Note: the PDK is modified. The flow below ran on ASAP7 with modified .lib files, in which the cells' delays, pin capacitances and power were randomly rescaled. The results are therefore not those of the original ASAP7. The other PDK files (.lef, .gds, wire RC) are unchanged.

===== src/rtl/lcd_msg_ctrl.sv =====
// HD44780 8-bit write-only controller: power-up init, then renders a ROWS x COLS
// message from an external character ROM, with E strobe, busy/done and blanking.
module lcd_msg_ctrl #(
    parameter int NUM_MSGS = 4,
    parameter int COLS     = 16,
    parameter int ROWS     = 2,
    parameter int TICK_DIV = 100000,
    parameter int PWR_WAIT = 20,
    localparam int MW = $clog2(NUM_MSGS),
    localparam int RW = (ROWS > 1) ? $clog2(ROWS) : 1,
    localparam int CW = (COLS > 1) ? $clog2(COLS) : 1
) (
    input  logic                clk,
    input  logic                reset,
    input  logic                en_i,
    input  logic [MW-1:0]       msg_sel,
    input  logic                refresh_i,
    output logic [MW+RW+CW-1:0] char_addr,
    input  logic [7:0]          char_data,
    output logic                lcd_rs,
    output logic                lcd_rw,
    output logic                lcd_e,
    output logic [7:0]          lcd_db,
    output logic                busy_o,
    output logic                done_o
);

    localparam int SCW  = $clog2(TICK_DIV);
    localparam int CNTW = (PWR_WAIT > 4) ? $clog2(PWR_WAIT) : 2;

    typedef enum logic [3:0] {PWR_W, INIT, IDLE, CLR, ADDR, CHAR, OFF, OFF_I, ON} state_t;

    state_t          state_q, state_d, idle_nx;
    logic [SCW-1:0]  sc_q, sc_d;
    logic [CNTW-1:0] cnt_q, cnt_d;
    logic [RW-1:0]   row_q, row_d;
    logic [CW-1:0]   col_q, col_d;
    logic [7:0]      db_q, db_d;
    logic [MW-1:0]   shown_msg_q, shown_msg_d;
    logic            last_q, last_d, act_q, act_d, rs_q, rs_d, e_q, e_d;
    logic            shown_valid_q, shown_valid_d, pend_q, pend_d;
    logic            tick, idle_eval, render_req, done_c;

    function automatic logic [7:0] init_cmd(input logic [1:0] idx);
        case (idx)
            2'd0:    return 8'h38;
            2'd1:    return 8'h06;
            2'd2:    return 8'h0C;
            default: return 8'h01;
        endcase
    endfunction

    function automatic logic [7:0] slot_cmd(input state_t s);
        case (s)
            CLR:     return 8'h01;
            OFF:     return 8'h08;
            default: return 8'h0C;
        endcase
    endfunction

    assign tick       = (sc_q == SCW'(TICK_DIV - 1));
    assign render_req = !shown_valid_q || (msg_sel != shown_msg_q) || pend_q || refresh_i;

    // act_q marks a write slot in progress; CLR/OFF/ON entered mid-slot wait for the next boundary.
    always_comb begin
        state_d       = state_q;
        sc_d          = tick ? '0 : sc_q + 1'b1;
        cnt_d         = cnt_q;
        row_d         = row_q;
        col_d         = col_q;
        last_d        = last_q;
        act_d         = act_q;
        rs_d          = rs_q;
        db_d          = db_q;
        shown_msg_d   = shown_msg_q;
        shown_valid_d = shown_valid_q;
        pend_d        = pend_q | refresh_i;
        idle_eval     = 1'b0;
        idle_nx       = IDLE;
        done_c        = 1'b0;

        case (state_q)
            PWR_W: if (tick) begin
                if (cnt_q == CNTW'(PWR_WAIT - 1)) begin
                    state_d = INIT;
                    cnt_d   = '0;
                    act_d   = 1'b1;
                    rs_d    = 1'b0;
                    db_d    = init_cmd(2'd0);
                end else begin
                    cnt_d = cnt_q + 1'b1;
                end
            end
            INIT: if (tick) begin
                if (cnt_q[1:0] == 2'd3) begin
                    idle_eval = 1'b1;
                end else begin
                    cnt_d = cnt_q + 1'b1;
                    db_d  = init_cmd(cnt_q[1:0] + 2'd1);
                end
            end
            IDLE: idle_eval = 1'b1;
            CLR, OFF, ON: if (tick) begin
                if (!act_q) begin
                    act_d = 1'b1;
                    rs_d  = 1'b0;
                    db_d  = slot_cmd(state_q);
                end else if (state_q == CLR) begin
                    state_d = ADDR;
                    row_d   = '0;
                    col_d   = '0;
                    last_d  = 1'b0;
                    db_d    = 8'h80;
                end else if (state_q == OFF) begin
                    state_d = OFF_I;
                    act_d   = 1'b0;
                end else begin
                    idle_eval = 1'b1;
                end
            end
            ADDR: if (tick) begin
                state_d = CHAR;
                rs_d    = 1'b1;
                db_d    = char_data;
                if (col_q == CW'(COLS - 1)) last_d = 1'b1;
                else                        col_d  = col_q + 1'b1;
            end
            CHAR: if (tick) begin
                if (!last_q) begin
                    rs_d = 1'b1;
                    db_d = char_data;
                    if (col_q == CW'(COLS - 1)) last_d = 1'b1;
                    else                        col_d  = col_q + 1'b1;
                end else if (row_q != RW'(ROWS - 1)) begin
                    state_d = ADDR;
                    row_d   = row_q + 1'b1;
                    col_d   = '0;
                    last_d  = 1'b0;
                    rs_d    = 1'b0;
                    db_d    = 8'hC0;
                end else begin
                    done_c    = 1'b1;
                    idle_eval = 1'b1;
                end
            end
            OFF_I: if (en_i) begin
                state_d = ON;
                act_d   = tick;
                if (tick) begin
                    rs_d = 1'b0;
                    db_d = slot_cmd(ON);
                end
            end
            default: state_d = PWR_W;
        endcase

        // Shared IDLE decision, also taken directly at slot ends so frames chain without a gap.
        if (idle_eval) begin
            if (!en_i) begin
                idle_nx       = OFF;
                shown_valid_d = 1'b0;
            end else if (render_req) begin
                idle_nx       = CLR;
                shown_msg_d   = msg_sel;
                shown_valid_d = 1'b1;
                pend_d        = 1'b0;
            end
            state_d = idle_nx;
            act_d   = tick && (idle_nx != IDLE);
            if (tick && (idle_nx != IDLE)) begin
                rs_d = 1'b0;
                db_d = slot_cmd(idle_nx);
            end
        end

        e_d = act_d && (sc_d != '0) && (sc_d <= SCW'(TICK_DIV / 2));
    end

    always_ff @(posedge clk) begin
        if (!reset) begin
            state_q       <= PWR_W;
            sc_q          <= '0;
            cnt_q         <= '0;
            row_q         <= '0;
            col_q         <= '0;
            last_q        <= 1'b0;
            act_q         <= 1'b0;
            rs_q          <= 1'b0;
            e_q           <= 1'b0;
            db_q          <= 8'h00;
            shown_msg_q   <= '0;
            shown_valid_q <= 1'b0;
            pend_q        <= 1'b0;
        end else begin
            state_q       <= state_d;
            sc_q          <= sc_d;
            cnt_q         <= cnt_d;
            row_q         <= row_d;
            col_q         <= col_d;
            last_q        <= last_d;
            act_q         <= act_d;
            rs_q          <= rs_d;
            e_q           <= e_d;
            db_q          <= db_d;
            shown_msg_q   <= shown_msg_d;
            shown_valid_q <= shown_valid_d;
            pend_q        <= pend_d;
        end
    end

    assign char_addr = {shown_msg_q, row_q, col_q};
    assign lcd_rs    = rs_q;
    assign lcd_rw    = 1'b0;
    assign lcd_e     = e_q;
    assign lcd_db    = db_q;
    assign done_o    = done_c;
    assign busy_o    = !(((state_q == IDLE) || (state_q == OFF_I)) && (state_d == state_q));

endmodule

===== config.mk =====
export PLATFORM = asap7
export DESIGN_NAME = lcd_msg_ctrl
export DESIGN_NICKNAME = d
export VERILOG_FILES = /design/src/rtl/lcd_msg_ctrl.sv
export SDC_FILE = /design/constraint.sdc
export NUM_CORES = 1
export LEC_CHECK = 0
export ABC_AREA = 1
export BUFFER_PORTS_ARGS = -buffer_cell BUFx3_ASAP7_75t_R
export CORE_ASPECT_RATIO = 1.5
export CORE_MARGIN = 1
export CORE_UTILIZATION = 36
export CORNER = TC
export DETAILED_ROUTE_END_ITERATION = 8
export HOLD_SLACK_MARGIN = 12.0
export SYNTH_ARGS = -nofsm -noshare
export SYNTH_HDL_FRONTEND = slang
export SYNTH_SLANG_ARGS = --single-unit
export TC_NLDM_LIB_FILES = /design/modified/asap7sc7p5t_AO_RVT_TT_nldm_211120.lib /design/modified/asap7sc7p5t_INVBUF_RVT_TT_nldm_220122.lib /design/modified/asap7sc7p5t_OA_RVT_TT_nldm_211120.lib /design/modified/asap7sc7p5t_SIMPLE_RVT_TT_nldm_211120.lib /design/modified/asap7sc7p5t_SEQ_RVT_TT_nldm_220123.lib

===== constraint.sdc =====
# times in ps, capacitances in fF
create_clock -name clk -period 190 [get_ports clk]
set_clock_uncertainty 10 [all_clocks]
set_input_delay 0 -clock clk [delete_from_list [all_inputs] [get_ports clk]]
set_output_delay 0 -clock clk [all_outputs]
set_load 1 [all_outputs]

===== asap7_excerpts/config.mk =====
# From asap7/config.mk (excerpt)
# A value set with ?= is a default, which the design's own settings replace.
export DONT_USE_CELLS          = *x1p*_ASAP7* *xp*_ASAP7*
export DONT_USE_CELLS          += SDF* ICG*
export IO_PLACER_H             ?= M4
export IO_PLACER_V             ?= M5
export MIN_ROUTING_LAYER       ?= M2
export MIN_CLK_ROUTING_LAYER   ?= M4
export MAX_ROUTING_LAYER       ?= M7

===== asap7_excerpts/tech.lef =====
# From asap7/lef/asap7_tech_1x_201209.lef (excerpt)
LAYER M2
  TYPE ROUTING ;
  DIRECTION HORIZONTAL ;
  WIDTH 0.018 ;
  PITCH 0.045 0.036 ;
END M2
LAYER M3
  TYPE ROUTING ;
  DIRECTION VERTICAL ;
  PITCH 0.036 ;
  WIDTH 0.018 ;
END M3
LAYER M4
  TYPE ROUTING ;
  DIRECTION HORIZONTAL ;
  PITCH 0.048 ;
  WIDTH 0.024 ;
END M4
LAYER M5
  TYPE ROUTING ;
  DIRECTION VERTICAL ;
  PITCH 0.048 ;
  WIDTH 0.024 ;
END M5
LAYER M6
  TYPE ROUTING ;
  DIRECTION HORIZONTAL ;
  PITCH 0.064 ;
  WIDTH 0.032 ;
END M6
LAYER M7
  TYPE ROUTING ;
  DIRECTION VERTICAL ;
  PITCH 0.064 ;
  WIDTH 0.032 ;
  TYPE ROUTING ;
  DIRECTION VERTICAL ;
END M7
# From asap7/lef/asap7sc7p5t_28_R_1x_220121a.lef (excerpt)
SITE asap7sc7p5t
  CLASS CORE ;
  SIZE 0.054 BY 0.270 ;
END asap7sc7p5t

===== asap7_excerpts/setRC.tcl =====
# From asap7/setRC.tcl (excerpt)
# Resistance in kohm and capacitance in fF, per um of wire. Final timing uses extracted values instead.
set_layer_rc -layer M2 -resistance 4.62311E-02 -capacitance 1.84542E-01
set_layer_rc -layer M3 -resistance 3.63251E-02 -capacitance 1.53955E-01
set_layer_rc -layer M4 -resistance 2.03083E-02 -capacitance 1.89434E-01
set_layer_rc -layer M5 -resistance 1.93005E-02 -capacitance 1.71593E-01
set_layer_rc -layer M6 -resistance 1.18619E-02 -capacitance 1.76146E-01
set_layer_rc -layer M7 -resistance 1.25311E-02 -capacitance 1.47030E-01
set_wire_rc -signal -resistance 3.23151E-02 -capacitance 1.73323E-01
set_wire_rc -clock -resistance 5.13971E-02 -capacitance 1.44549E-01

===== asap7_excerpts/modified/cells.lib =====
/* modified .lib (not the original values) */
/* Excerpt of the modified library that the flow read. Cells: for some kinds of gate, the type with
   the most total area after synthesis of run 1. Some cells of the worst setup path after layout of
   run 1 are included. Some of that path's arcs have their delay table, with only the index points
   near the path's slews and loads. Further tables are examples, with their first few index points
   only. All files have the units and conditions of the first. Everything else is left out. */
/* /design/modified/asap7sc7p5t_AO_RVT_TT_nldm_211120.lib (modified) */
library (asap7sc7p5t_AO_RVT_TT_nldm_211120) {
  delay_model : table_lookup;
  capacitive_load_unit (1,ff);
  leakage_power_unit : "1pW";
  time_unit : "1ps";
  voltage_unit : "1V";
  input_threshold_pct_fall : 50;
  input_threshold_pct_rise : 50;
  nom_voltage : 0.7;
  output_threshold_pct_fall : 50;
  output_threshold_pct_rise : 50;
  slew_lower_threshold_pct_fall : 10;
  slew_lower_threshold_pct_rise : 10;
  slew_upper_threshold_pct_fall : 90;
  slew_upper_threshold_pct_rise : 90;
  lu_table_template (delay_template_7x7_x1) {
    variable_1 : input_net_transition;
    variable_2 : total_output_net_capacitance;
  }
  cell (AOI21x1_ASAP7_75t_R) {
    area : 0.11664;
    leakage_power () {
      value : 74.9058;
    }
    pin (Y) {
      direction : output;
      function : "(!A1 * !B) + (!A2 * !B)";
      timing () {
        related_pin : "A2";
        timing_sense : negative_unate;
        timing_type : combinational;
        cell_rise (delay_template_7x7_x1) {
          index_1 ("5, 10");
          index_2 ("0.36, 0.72, 1.44, 2.88");
          values ( \
            "6.17139, 7.17738, 9.15775, 13.0789", \
            "7.1435, 8.13729, 10.1421, 14.0677" \
          );
        }
      }
    }
    pin (A1) {
      direction : input;
      capacitance : 1.10139;
    }
    pin (A2) {
      direction : input;
      capacitance : 0.953656;
    }
    pin (B) {
      direction : input;
      capacitance : 1.12303;
    }
  }
}
/* /design/modified/asap7sc7p5t_INVBUF_RVT_TT_nldm_220122.lib (modified) */
library (asap7sc7p5t_INVBUF_RVT_TT_nldm_211120) {
  lu_table_template (delay_template_7x7_x1) {
    variable_1 : input_net_transition;
    variable_2 : total_output_net_capacitance;
  }
  power_lut_template (power_template_7x7_x1) {
    variable_1 : input_transition_time;
    variable_2 : total_output_net_capacitance;
  }
  cell (BUFx2_ASAP7_75t_R) {
    area : 0.0729;
    leakage_power () {
      value : 95.4982;
    }
    pin (Y) {
      direction : output;
      function : "A";
    }
    pin (A) {
      direction : input;
      capacitance : 0.443452;
    }
  }
  cell (BUFx6f_ASAP7_75t_R) {
    area : 0.1458;
    pin (Y) {
      direction : output;
      function : "A";
      timing () {
        related_pin : "A";
        timing_sense : positive_unate;
        timing_type : combinational;
        cell_rise (delay_template_7x7_x1) {
          index_1 ("10, 20, 40, 80");
          index_2 ("2.88, 5.76");
          values ( \
            "10.5087, 12.0553", \
            "12.6243, 14.1646", \
            "15.8146, 17.402", \
            "20.1647, 21.8266" \
          );
        }
      }
    }
    pin (A) {
      direction : input;
      capacitance : 0.998382;
    }
  }
  cell (INVx1_ASAP7_75t_R) {
    area : 0.04374;
    leakage_power () {
      value : 27.1142;
    }
    pin (Y) {
      direction : output;
      function : "!A";
      internal_power () {
        related_pin : "A";
        rise_power (power_template_7x7_x1) {
          index_1 ("5, 10");
          index_2 ("0.72, 1.44, 2.88");
          values ( \
            "0.0984766, 0.101053, 0.102794", \
            "0.094152, 0.0965828, 0.0973272" \
          );
        }
      }
    }
    pin (A) {
      direction : input;
      capacitance : 0.51454;
    }
  }
  cell (INVx5_ASAP7_75t_R) {
    area : 0.10206;
    pin (Y) {
      direction : output;
      function : "!A";
      timing () {
        related_pin : "A";
        timing_sense : negative_unate;
        timing_type : combinational;
        cell_fall (delay_template_7x7_x1) {
          index_1 ("5, 10, 20");
          index_2 ("2.88, 5.76");
          values ( \
            "3.94103, 5.36729", \
            "5.04978, 6.60466", \
            "6.56932, 8.6905" \
          );
        }
      }
    }
    pin (A) {
      direction : input;
      capacitance : 2.41322;
    }
  }
}
/* /design/modified/asap7sc7p5t_OA_RVT_TT_nldm_211120.lib (modified) */
library (asap7sc7p5t_OA_RVT_TT_nldm_211120) {
  lu_table_template (delay_template_7x7_x1) {
    variable_1 : input_net_transition;
    variable_2 : total_output_net_capacitance;
  }
  cell (OAI21x1_ASAP7_75t_R) {
    area : 0.11664;
    leakage_power () {
      value : 142.887;
    }
    pin (Y) {
      direction : output;
      function : "(!A1 * !A2) + (!B)";
      timing () {
        related_pin : "A2";
        timing_sense : negative_unate;
        timing_type : combinational;
        cell_rise (delay_template_7x7_x1) {
          index_1 ("5, 10");
          index_2 ("1.44, 2.88, 5.76");
          values ( \
            "13.3, 18.9846, 30.2512", \
            "14.6802, 20.385, 31.6812" \
          );
        }
      }
    }
    pin (A1) {
      direction : input;
      capacitance : 0.867672;
    }
    pin (A2) {
      direction : input;
      capacitance : 0.742948;
    }
    pin (B) {
      direction : input;
      capacitance : 0.975538;
    }
  }
}
/* /design/modified/asap7sc7p5t_SIMPLE_RVT_TT_nldm_211120.lib (modified) */
library (asap7sc7p5t_SIMPLE_RVT_TT_nldm_211120) {
  lu_table_template (delay_template_7x7_x1) {
    variable_1 : input_net_transition;
    variable_2 : total_output_net_capacitance;
  }
  power_lut_template (power_template_7x7_x1) {
    variable_1 : input_transition_time;
    variable_2 : total_output_net_capacitance;
  }
  cell (AND2x2_ASAP7_75t_R) {
    area : 0.08748;
    leakage_power () {
      value : 83.8802;
    }
    pin (Y) {
      direction : output;
      function : "(A * B)";
      timing () {
        related_pin : "A";
        timing_sense : positive_unate;
        timing_type : combinational;
        cell_rise (delay_template_7x7_x1) {
          index_1 ("5, 10");
          index_2 ("1.44, 2.88, 5.76");
          values ( \
            "19.6216, 23.2398, 29.5261", \
            "20.8447, 24.452, 30.7625" \
          );
        }
      }
    }
    pin (A) {
      direction : input;
      capacitance : 0.410827;
    }
    pin (B) {
      direction : input;
      capacitance : 0.447374;
    }
  }
  cell (NAND2x1_ASAP7_75t_R) {
    area : 0.08748;
    leakage_power () {
      value : 84.849;
    }
    pin (Y) {
      direction : output;
      function : "(!A) + (!B)";
      internal_power () {
        related_pin : "B";
        rise_power (power_template_7x7_x1) {
          index_1 ("5, 10");
          index_2 ("0.72, 1.44, 2.88");
          values ( \
            "0.131849, 0.137093, 0.141341", \
            "0.126662, 0.130771, 0.135524" \
          );
        }
      }
    }
    pin (A) {
      direction : input;
      capacitance : 0.762441;
    }
    pin (B) {
      direction : input;
      capacitance : 0.762555;
    }
  }
  cell (NAND3x2_ASAP7_75t_R) {
    area : 0.2916;
    pin (Y) {
      direction : output;
      function : "(!A) + (!B) + (!C)";
      timing () {
        related_pin : "A";
        timing_sense : negative_unate;
        timing_type : combinational;
        cell_rise (delay_template_7x7_x1) {
          index_1 ("10, 20, 40");
          index_2 ("2.88, 5.76");
          values ( \
            "9.68344, 13.6389", \
            "11.9564, 15.9221", \
            "15.8494, 20.546" \
          );
        }
      }
    }
    pin (A) {
      direction : input;
      capacitance : 2.03576;
    }
    pin (B) {
      direction : input;
      capacitance : 1.98996;
    }
    pin (C) {
      direction : input;
      capacitance : 1.8362;
    }
  }
  cell (NOR2x1_ASAP7_75t_R) {
    area : 0.08748;
    leakage_power () {
      value : 59.9058;
    }
    pin (Y) {
      direction : output;
      function : "(!A * !B)";
      timing () {
        related_pin : "B";
        timing_sense : negative_unate;
        timing_type : combinational;
        cell_fall (delay_template_7x7_x1) {
          index_1 ("5, 10");
          index_2 ("0.72, 1.44, 2.88");
          values ( \
            "7.13996, 9.53654, 14.1177", \
            "8.69845, 11.08, 15.787" \
          );
        }
      }
    }
    pin (A) {
      direction : input;
      capacitance : 0.831129;
    }
    pin (B) {
      direction : input;
      capacitance : 0.844259;
    }
  }
  cell (OR3x1_ASAP7_75t_R) {
    area : 0.08748;
    leakage_power () {
      value : 54.3326;
    }
    pin (Y) {
      direction : output;
      function : "(A) + (B) + (C)";
      timing () {
        related_pin : "A";
        timing_sense : positive_unate;
        timing_type : combinational;
        cell_rise (delay_template_7x7_x1) {
          index_1 ("5, 10");
          index_2 ("0.72, 1.44, 2.88");
          values ( \
            "8.38196, 10.3099, 13.9738", \
            "9.43765, 11.362, 15.0317" \
          );
        }
      }
    }
    pin (A) {
      direction : input;
      capacitance : 0.502783;
    }
    pin (B) {
      direction : input;
      capacitance : 0.470103;
    }
    pin (C) {
      direction : input;
      capacitance : 0.470346;
    }
  }
  cell (TIELOx1_ASAP7_75t_R) {
    area : 0.04374;
    leakage_power () {
      value : 0.943686;
    }
    pin (L) {
      direction : output;
      function : "0";
    }
  }
  cell (XNOR2x2_ASAP7_75t_R) {
    area : 0.16038;
    leakage_power () {
      value : 130.095;
    }
    pin (Y) {
      direction : output;
      function : "(A * B) + (!A * !B)";
      timing () {
        related_pin : "A";
        timing_sense : positive_unate;
        timing_type : combinational;
        when : "B";
        cell_rise (delay_template_7x7_x1) {
          index_1 ("5, 10");
          index_2 ("1.44, 2.88");
          values ( \
            "20.5566, 24.0258", \
            "21.6404, 25.1092" \
          );
        }
      }
    }
    pin (A) {
      direction : input;
      capacitance : 0.914296;
    }
    pin (B) {
      direction : input;
      capacitance : 0.883927;
    }
  }
}
/* /design/modified/asap7sc7p5t_SEQ_RVT_TT_nldm_220123.lib (modified) */
library (asap7sc7p5t_SEQ_RVT_TT_nldm_220123) {
  lu_table_template (delay_template_7x7) {
    variable_1 : input_net_transition;
    variable_2 : total_output_net_capacitance;
  }
  power_lut_template (passive_power_template_7x1) {
    variable_1 : input_transition_time;
  }
  cell (DFFHQNx1_ASAP7_75t_R) {
    area : 0.2916;
    leakage_power () {
      value : 156.221;
    }
    pin (QN) {
      direction : output;
      function : "IQN";
      timing () {
        related_pin : "CLK";
        timing_sense : non_unate;
        timing_type : rising_edge;
        cell_rise (delay_template_7x7) {
          index_1 ("10, 20, 40");
          index_2 ("1.44, 2.88, 5.76");
          values ( \
            "36.373, 41.7709, 50.8188", \
            "38.5896, 43.9869, 53.0356", \
            "42.2636, 47.6648, 56.7106" \
          );
        }
      }
    }
    pin (CLK) {
      direction : input;
      capacitance : 0.360799;
      internal_power () {
        when : "(!D * !QN)";
        fall_power (passive_power_template_7x1) {
          index_1 ("5, 10");
          values ( \
            "0.378732, 0.376467" \
          );
        }
      }
    }
    pin (D) {
      direction : input;
      capacitance : 0.424705;
    }
    ff (IQN,IQNN) {
      clocked_on : "CLK";
      next_state : "!D";
    }
  }
}

# results with the modified .lib
* The excerpt's cells in the synthesized netlist of run 1 *
instances and area
  cell type         number  area of all instances (sq um)
  DFFHQNx1          47      13.705
  NAND2x1           107     9.360
  INVx1             110     4.811
  OR3x1             45      3.937
  AOI21x1           32      3.732
  NOR2x1            26      2.274
  OAI21x1           11      1.283
  BUFx2             11      0.802
  AND2x2            8       0.700
  XNOR2x2           3       0.481
  BUFx6f            3       0.437
  NAND3x2           1       0.292
  TIELOx1           1       0.044
  other types (22)  134     15.557
  total             539     57.416

* Cell delays on the worst setup path of the routed design of run 1 *
With extracted wires. A load is pins plus wire; the timer also models wire resistance, so a delay can differ from the table's value at that load.

start of the path
  path kind = register to output
  clock arrival at the launching flip-flop = 35.4 ps

arc by arc
  cell type  arc      edge in and out  wire delay to the input (ps)  slew at the input (ps)  load capacitance (fF)  cell delay (ps)
  DFFHQNx1   CLK->QN  rise->rise       0.0                           16.4                    2.15                   40.4
  NOR2x2     A->Y     rise->fall       0.1                           21.3                    1.45                   13.3
  NAND2x1    B->Y     fall->rise       0.1                           12.5                    0.90                   7.6
  NOR2x1     B->Y     rise->fall       0.1                           9.4                     2.21                   13.3
  NAND3x2    A->Y     fall->rise       0.2                           20.8                    4.94                   14.7
  BUFx6f     A->Y     rise->rise       0.3                           22.6                    3.09                   13.1
  INVx5      A->Y     rise->fall       0.3                           6.0                     4.35                   4.8
  BUFx12f    A->Y     fall->fall       0.2                           6.0                     8.78                   11.1
  AOI21x1    A2->Y    fall->rise       1.0                           7.8                     1.13                   8.8
  NAND3x1    C->Y     rise->fall       0.1                           11.8                    1.24                   7.8
  OAI21x1    A2->Y    fall->rise       0.2                           9.6                     2.05                   16.8
  NAND2x1    B->Y     rise->fall       0.4                           25.4                    0.82                   7.4
  NAND2x1    B->Y     fall->rise       0.0                           8.3                     1.53                   8.4
  NAND2x2    A->Y     rise->fall       0.1                           12.9                    0.58                   5.2
  BUFx3      A->Y     fall->fall       0.0                           5.3                     1.11                   10.4

at the end point
  data arrival time = 221.6 ps
  data required time = 180.0 ps
  path slack = -41.6 ps

# results with the modified .lib
==> key figures, run 1 <==
Timing
  – Setup TNS after final layout: -351 ps
  – Final critical-path share of the clock period: 122%
  – Final setup vio count: 29
  – Worst Slack Setup Final: -41.6 ps
  – Setup repair after global routing missed its margin: true
  – Number of pins with negative max-slew slack in the final report: 0
  – Final hold vios: 0
  – Final critical delay including setup and external delays: 232 ps
  – Achievable frequency: 4320 MHz
  – Least-Margin Pin Slew: 113 ps
  – Relative slew margins: 64.6%

Clock tree
  – TritonCTS clock tree: done
  – CTS Sinks: 47
  – Clock transition time at the flip-flop clock pins of the worst setup and hold paths: 16 ps
  – Total clock buffers created by CTS: 5
  – Clock Latency Late Sink: 37 ps
  – Root buffer cell: BUFx4_ASAP7_75t_R
  – H-tree depth: 2
  – Maximum number of buffers from clock root to sink: 2

Synth
  – Average footprint of a synthesized cell: 0.107 um2
  – Mapped cell area: 57.4 um2
  – Number of storage elements in the synthesis netlist: 47
  – Number of warnings printed during yosys synthesis: 1
  – Instance count of the mapped netlist: 539
  – Net Count, Synth: 553
  – Proportion of synthesized chip area in sequential cells: 23.9%
  – Distinct cell type count of the synthesized netlist: 35

Worst setup path
  – Cell occurring most often along the worst timing path: NAND2x1_ASAP7_75t_R
  – Arrival time of the worst setup path: 222 ps
  – CP max stage delay: 40 ps
  – Kind of start point of the critical path: flop
  – Maximum fanout along the worst path: 8
  – Cell chain of the critical path: NOR2x2, NAND2x1, NOR2x1, NAND3x2, BUFx6f, INVx5, BUFx12f, AOI21x1, NAND3x1, OAI21x1, NAND2x1, NAND2x1, NAND2x2, BUFx3
  – Worst reg-to-reg path cell count: 15
  – Setup slack of the worst register-to-register path: -25 ps
  – Worst setup path category: reg -> out
  – Total buffers and inverters traversed by the critical path: 4
  – Critical path capture point type: output port
  – Required time of the critical path: 180 ps
  – Top cell family by delay on the critical path: simple AND/OR/NAND/NOR gates
  – Depth of the critical timing path with buffers and inverters included: 14
  – Slowest cell on the critical path: DFFHQNx1_ASAP7_75t_R

Floorplanning
  – Total core area: 155 um2
  – Number of placed I/O pins: 34
  – Total number of placement rows: 56
  – DIE WIDTH: 12.3 um
  – Die Span Y: 17.5 um
  – Initial core utilization: 37.0%
  – Total Die Area: 215 um2

Cells and area
  – Leading cell type in the layout, fill and taps excluded: BUFx3_ASAP7_75t_R
  – Count of antenna diodes in the layout: 0
  – Final net count: 783
  – Most frequent cells in the layout: 166 x BUFx3_ASAP7_75t_R, 102 x INVx1_ASAP7_75t_R, 91 x NAND2x1_ASAP7_75t_R
  – Utilization after layout: 54.3%
  – Cell area after layout: 84.2 um2
  – Share of post-route cells with drive strength above 1: 44.5%
  – Finished Layout Cells: 882
  – Layout overhead on the synthesized area: 46.7%

Pwr
  – Maximum resistive drop on vdd: 0.00320 V
  – Power density over the cells: 4230 nW/um2
  – Pleak: 73.7 nW
  – Final total power: 0.000356 W

GRT
  – Global-route wire length before repair: 2250 um
  – Via count of the first global-routing pass: 4965
  – Gr ovfl total: 0
  – Pin count of the biggest net entering global routing: 17
  – Global-route usage over all layers: 8.16%

Hold path
  – Path category of the worst min-delay check: in -> reg
  – Number of cells traversed by the worst hold path: 9

Placement
  – Estimated wirelength of the detail-placed design: 1140 um
  – Total placed instance area: 75.0 um2
  – Placed instance count: 804
  – Final weighted congestion of routability-driven global placement: 0.597
  – Port Buffer Count: 32

Routing
  – First-pass iteration count of the detailed router: 4
  – Post-route ant nets: 0
  – Starting DRT DRC Count: 38
  – Wire length per cell: 1.58 um
  – Vias per Instance: 5.67
  – Via count: 4998
  – Routed WL: 1400 um
  – Number of remaining DRC errors: 0

Flow run
  – Max-cap violations: 0

Outcome
  – Violated checks: negative setup slack
  – Outcome: complete, but fails checks
worst paths after layout:
kind                      from             to
setup reg to reg       sc_q[9]  shown_valid_q
hold reg to reg      lcd_db[6]      lcd_db[6]
hold / removal    char_data[6]      lcd_db[6]
setup / recovery       sc_q[9]         busy_o
layer usage:
layer | track usage [%] | routed length (um) | vias up
M1 | - | - | 2132
M2 | 14.2 | 443 | 2689
M3 | 21.1 | 845 | 147
M4 | 1.07 | 64 | 30
M5 | 2.18 | 44 | 0
M6 | 0 | 0 | 0
M7 | 0 | 0 | -
state kept, by name, indices dropped and copies added, names as in the netlist:
register,cells
row_q,1
state_q,4
last_q,1
pend_q,1
shown_msg_q,2
col_q,4
lcd_e,1
shown_valid_q,1
cnt_q,5
act_q,1
sc_q,17
lcd_rs,1
lcd_db,8
cell type report:
| cell class | count | area, um2 |
|---|---|---|
| Clock buffer | 6 | 0.583 |
| Clock inverter | 2 | 0.146 |
| Fill cell | 812 | 70.9 |
| Inverter | 125 | 5.95 |
| Multi-Input combinational cell | 350 | 38.9 |
| Sequential cell | 47 | 13.7 |
| Tap cell | 112 | 3.27 |
| Tie cell | 1 | 0.0437 |
| Timing Repair Buffer | 239 | 21.6 |
stage by stage:
| step | hold WS [ps] | setup WS, ps |
|---|---|---|
| final | 13.5 | -41.6 |
| after global routing | 15.0 | -51.2 |
| after floorplan | -5.66 | -22.5 |
| after global placement | 5.00 | -11.0 |
| after CTS | 12.1 | -44.5 |
| after detailed placement | 5.17 | -15.0 |
repair_timing:
item / in CTS / in global routing
pin swaps: 49 / 42
resized for setup: 37 / 17
hold buffers: 50 / 0
endpoints found under the hold margin: 34 / 0
endpoints found under the setup margin: 29 / 35
setup buffers: 17 / 9
synthesized netlist by cell type:
library cell	number	area, um2
BUFx6f_ASAP7_75t_R	3	0.437
XNOR2x2_ASAP7_75t_R	3	0.481
AOI21x1_ASAP7_75t_R	32	3.73
AND4x1_ASAP7_75t_R	1	0.102
OR2x2_ASAP7_75t_R	5	0.437
INVx2_ASAP7_75t_R	10	0.583
NAND2x2_ASAP7_75t_R	7	1.02
AO21x1_ASAP7_75t_R	32	2.80
XOR2x2_ASAP7_75t_R	2	0.321
AOI22x1_ASAP7_75t_R	3	0.437
AND2x2_ASAP7_75t_R	8	0.700
NAND3x2_ASAP7_75t_R	1	0.292
OA211x2_ASAP7_75t_R	2	0.233
OR5x1_ASAP7_75t_R	2	0.233
OAI21x1_ASAP7_75t_R	11	1.28
OA21x2_ASAP7_75t_R	4	0.408
BUFx12f_ASAP7_75t_R	1	0.262
BUFx3_ASAP7_75t_R	1	0.0875
NAND3x1_ASAP7_75t_R	32	5.13
NAND2x1_ASAP7_75t_R	107	9.36
TIELOx1_ASAP7_75t_R	1	0.0437
OR4x1_ASAP7_75t_R	7	0.714
OR3x2_ASAP7_75t_R	1	0.102
DFFHQNx1_ASAP7_75t_R	47	13.7
AND2x4_ASAP7_75t_R	2	0.292
BUFx2_ASAP7_75t_R	11	0.802
OR3x1_ASAP7_75t_R	45	3.94
NOR2x1_ASAP7_75t_R	26	2.27
AO32x1_ASAP7_75t_R	2	0.233
NOR2x2_ASAP7_75t_R	6	0.875
AND3x1_ASAP7_75t_R	7	0.612
INVx4_ASAP7_75t_R	3	0.262
AO22x1_ASAP7_75t_R	2	0.262
INVx1_ASAP7_75t_R	110	4.81
INVx3_ASAP7_75t_R	2	0.146
tightest hold or removal path, stage by stage:
cell	delay (ps)
BUFx2_ASAP7_75t_R	9
BUFx3_ASAP7_75t_R	9
BUFx2_ASAP7_75t_R	10
INVx1_ASAP7_75t_R	5
BUFx2_ASAP7_75t_R	10
OR3x1_ASAP7_75t_R	8
NAND2x1_ASAP7_75t_R	4
INVx1_ASAP7_75t_R	5
AOI21x1_ASAP7_75t_R	6
power breakdown:
part	switching, W	internal [W]	total [W]	leakage [nW]
clock network	0.0000863	0.0000375	0.000124	0.547
logic	0.0000185	0.0000177	0.0000363	66.1
registers	0.00000124	0.000195	0.000196	7.01
total	0.000106	0.000250	0.000356	73.7
cells by family after synthesis:
group	count (synthesis)	share of synthesized area, %
buffers and inverters	141	12.9
AND/OR/NAND/NOR	257	45.4
AO/OA/AOI/OAI	88	16.4
XOR/XNOR	5	1.40
flip-flops	47	23.9
other	1	0.0762
(Power assumes the default switching activity.)
==> run 2: changes to the inputs <==
--- a/config.mk
+++ b/config.mk
@@ -12,7 +12,10 @@
 export CORE_UTILIZATION = 36
 export CORNER = TC
 export DETAILED_ROUTE_END_ITERATION = 8
+export GPL_ROUTABILITY_DRIVEN = 0
 export HOLD_SLACK_MARGIN = 12.0
+export PLACE_DENSITY = 0.62
+export SKIP_LAST_GASP = 1
 export SYNTH_ARGS = -nofsm -noshare
 export SYNTH_HDL_FRONTEND = slang
 export SYNTH_SLANG_ARGS = --single-unit
# results with the modified .lib
==> run 2 against run 1 <==
Critical path type unchanged. Wire length up 1.9%. Critical path depth unchanged. The run still ends with negative setup slack unresolved. Final area is 1.7% higher. Non-clock buffer count rose by 15. Core utilization grew 0.91 points.
==> key figures, run 2 (synthesis results as in run 1) <==
Clock tree
  – Clock transition time at the flip-flop clock pins of the worst setup and hold paths: 16 ps (about the same)
  – Maximum number of buffers from clock root to sink: 2 (unchanged)
  – Root buffer cell: BUFx4_ASAP7_75t_R
  – Clock Latency Late Sink: 35 ps (about the same)
  – CTS Sinks: 47 (unchanged)
  – Total clock buffers created by CTS: 5 (unchanged)
  – TritonCTS clock tree: done
  – H-tree depth: 2 (unchanged)

Hold path
  – Launch point of the worst hold path: en_i
  – Number of cells traversed by the worst hold path: 7 (-2)
  – Path category of the worst min-delay check: in -> reg
  – Endpoint of the worst hold path: lcd_db[3]

Worst setup path
  – Maximum fanout along the worst path: 3 (-5)
  – Worst reg-to-reg path cell count: 15 (unchanged)
  – Cell chain of the critical path: BUFx3, BUFx3, NAND2x1, OR3x1, BUFx3, NAND3x1, OAI21x1, NAND2x1, AOI21x1, OAI21x1, NAND2x1, NAND2x1, NAND2x2, BUFx3
  – Setup slack of the worst register-to-register path: -27 ps (-2 ps)
  – Critical path capture point type: output port
  – Top cell family by delay on the critical path: simple AND/OR/NAND/NOR gates
  – Total buffers and inverters traversed by the critical path: 4 (unchanged)
  – Worst setup path category: reg -> out
  – Required time of the critical path: 180 ps (about the same)
  – Arrival time of the worst setup path: 224 ps (+2 ps)
  – CP max stage delay: 37 ps (-4 ps)
  – Slowest cell on the critical path: DFFHQNx1_ASAP7_75t_R
  – Beginning of the worst register-to-register path: sc_q[9]
  – Kind of start point of the critical path: flop
  – Crit Reg-Reg Endpoint: lcd_db[3]

Floorplanning
  – Total number of placement rows: 56 (unchanged)
  – Number of placed I/O pins: 34 (unchanged)
  – DIE WIDTH: 12.3 um (unchanged)
  – Die Span Y: 17.5 um (unchanged)
  – Total core area: 155 um2 (unchanged)
  – Initial core utilization: 37.0% (unchanged)
  – Total Die Area: 215 um2 (unchanged)

Routing
  – First-pass iteration count of the detailed router: 3 (-1)
  – Post-route ant nets: 0 (unchanged)
  – Wire length per cell: 1.59 um (+0.16%)
  – Via count: 5091 (+1.9%)
  – Vias per Instance: 5.68 (+0.16%)
  – Number of remaining DRC errors: 0 (unchanged)
  – Starting DRT DRC Count: 41 (+7.9%)
  – Routed WL: 1420 um (+1.9%)

Timing
  – Worst Slack Setup Final: -44.0 ps (-2.38 ps)
  – Final setup vio count: 32 (+10%)
  – Achievable frequency: 4270 MHz (-1.0%)
  – Number of pins with negative max-slew slack in the final report: 0 (unchanged)
  – Least-Margin Pin Slew: 101 ps (-11.7 ps)
  – Final critical-path share of the clock period: 123% (+1.3 points)
  – Final critical delay including setup and external delays: 234 ps (+2.38 ps)
  – Relative slew margins: 68.3% (+3.6 points)
  – Setup repair after global routing missed its margin: true
  – Final hold vios: 0 (unchanged)

Cells and area
  – Finished Layout Cells: 897 (+1.7%)
  – Largest register FFs: 17 (unchanged)
  – Count of antenna diodes in the layout: 0 (unchanged)
  – Leading cell type in the layout, fill and taps excluded: BUFx3_ASAP7_75t_R
  – Layout overhead on the synthesized area: 49.2%
  – Register bank with the most flops: sc_q
  – Most frequent cells in the layout: 176 x BUFx3_ASAP7_75t_R, 102 x INVx1_ASAP7_75t_R, 94 x NAND2x1_ASAP7_75t_R
  – Share of post-route cells with drive strength above 1: 45.4% (+0.80 points)
  – Final net count: 798 (+1.9%)

GRT
  – Gr ovfl total: 0 (unchanged)
  – Via count of the first global-routing pass: 4990 (+0.50%)
  – Global-route wire length before repair: 2270 um (+1.2%)
  – Pin count of the biggest net entering global routing: 15 (-2)
  – Global-route usage over all layers: 8.21% (+0.053 points)

Outcome
  – Outcome: complete, but fails checks
  – Violated checks: negative setup slack

Placement
  – Estimated wirelength of the detail-placed design: 1130 um (-0.80%)
  – Worst slack at placement: -14.0 ps (+1.08 ps)
  – Port Buffer Count: 32 (unchanged)
  – Placed instance count: 802 (-0.25%)

Pwr
  – Fraction of power spent switching nets: 27.5% (-2.3 points)
  – Maximum resistive drop on vdd: 0.00297 V (-7.1%)
  – Combinational cell fraction of total power: 9.7% (-0.5 points)
  – Part of the power in the clock network: 37.4% (+2.6 points)
  – Power dissipated by switching net loads: 0.000102 W (-3.9%)
  – Internal portion of total power: 0.000269 W (+7.6%)
  – Power density over the cells: 4330 nW/um2 (+2.5%)
  – Pleak: 75.8 nW (+2.9%)
  – Sequential fraction of design power: 52.9% (-2.2 points)

Flow run
  – Max-cap violations: 0 (unchanged)
==> run 2: cell count changes in the layout (fill, tap and decap cells not counted), moves of 2 or more <==
cell                 before  now
NAND2x1_ASAP7_75t_R      91   94
INVx3_ASAP7_75t_R         3    1
BUFx8_ASAP7_75t_R         0    2
NAND2x2_ASAP7_75t_R      23   20
BUFx3_ASAP7_75t_R       166  176
BUFx4f_ASAP7_75t_R        0    5
==> run 2: power by group through the flow <==
stage	sequential (W)	combinational (W)	clock, W
after floorplan	0.000203	0.0000137	0
after global placement	0.000203	0.0000228	0
after detailed placement	0.000203	0.0000230	0
after CTS	0.000197	0.0000358	0.000142
after global routing	0.000196	0.0000382	0.000150
final	0.000196	0.0000360	0.000139
==> run 2: stage by stage <==
| stage | util [%] | hold slack [ps] | TNS [ps] | area (um2) | power [W] |
|---|---|---|---|---|---|
| after CTS | 53.4 | 12.9 | -346 | 82.8 | 0.000375 |
| after detailed placement | 48.3 | 5.91 | -218 | 74.9 | 0.000226 |
| after global placement | 48.3 | 5.18 | -155 | 74.9 | 0.000225 |
| after floorplan | - | -5.66 | -234 | 58.0 | 0.000217 |
| after global routing | 55.2 | 14.5 | -694 | 85.7 | 0.000384 |
| final | 55.2 | 13.5 | -485 | 85.7 | 0.000371 |
==> run 2: repair_timing <==
| action | 4_1_cts | 5_1_grt |
|---|---|---|
| setup buffers | 26 | 17 |
| hold endpoints to repair | 36 | 0 |
| hold buffers | 50 | 0 |
| resized for setup | 21 | 28 |
| pin swaps | 35 | 49 |
| endpoints found under the setup margin | 27 | 37 |
==> run 2: area by class of cell <==
type	count	area (um2)
Clock buffer	8	0.933
Fill cell	804	69.5
Inverter	125	5.93
Multi-Input combinational cell	350	38.8
Sequential cell	47	13.7
Tap cell	112	3.27
Tie cell	1	0.0437
Timing Repair Buffer	254	23.0
==> run 2: routing by layer <==
layer | vias to the layer above | track usage [%] | wire length, um
M1 | 2161 | - | -
M2 | 2730 | 14.5 | 451
M3 | 164 | 21.0 | 863
M4 | 36 | 1.29 | 68
M5 | 0 | 2.01 | 40
M6 | 0 | 0 | 0
M7 | - | 0 | 0
==> run 2: worst max-delay path by stage <==
stage	endpoint	cells after the start	slack, ps	start
4_1_cts	busy_o	13	-47	sc_q[9]
3_3_place_gp	lcd_e	12	-11	sc_q[1]
3_5_place_dp	lcd_db[5]	12	-14	sc_q[15]
5_1_grt	busy_o	14	-52	state_q[3]
2_1_floorplan	pend_q	9	-23	sc_q[10]
6_report	busy_o	14	-44	state_q[3]
==> run 2: tightest hold or removal path: stages <==
cell and delay [ps]:
BUFx2_ASAP7_75t_R 8, BUFx2_ASAP7_75t_R 9, BUFx3_ASAP7_75t_R 10, BUFx2_ASAP7_75t_R 15, NOR2x2_ASAP7_75t_R 11, NAND2x1_ASAP7_75t_R 6, AOI21x1_ASAP7_75t_R 5
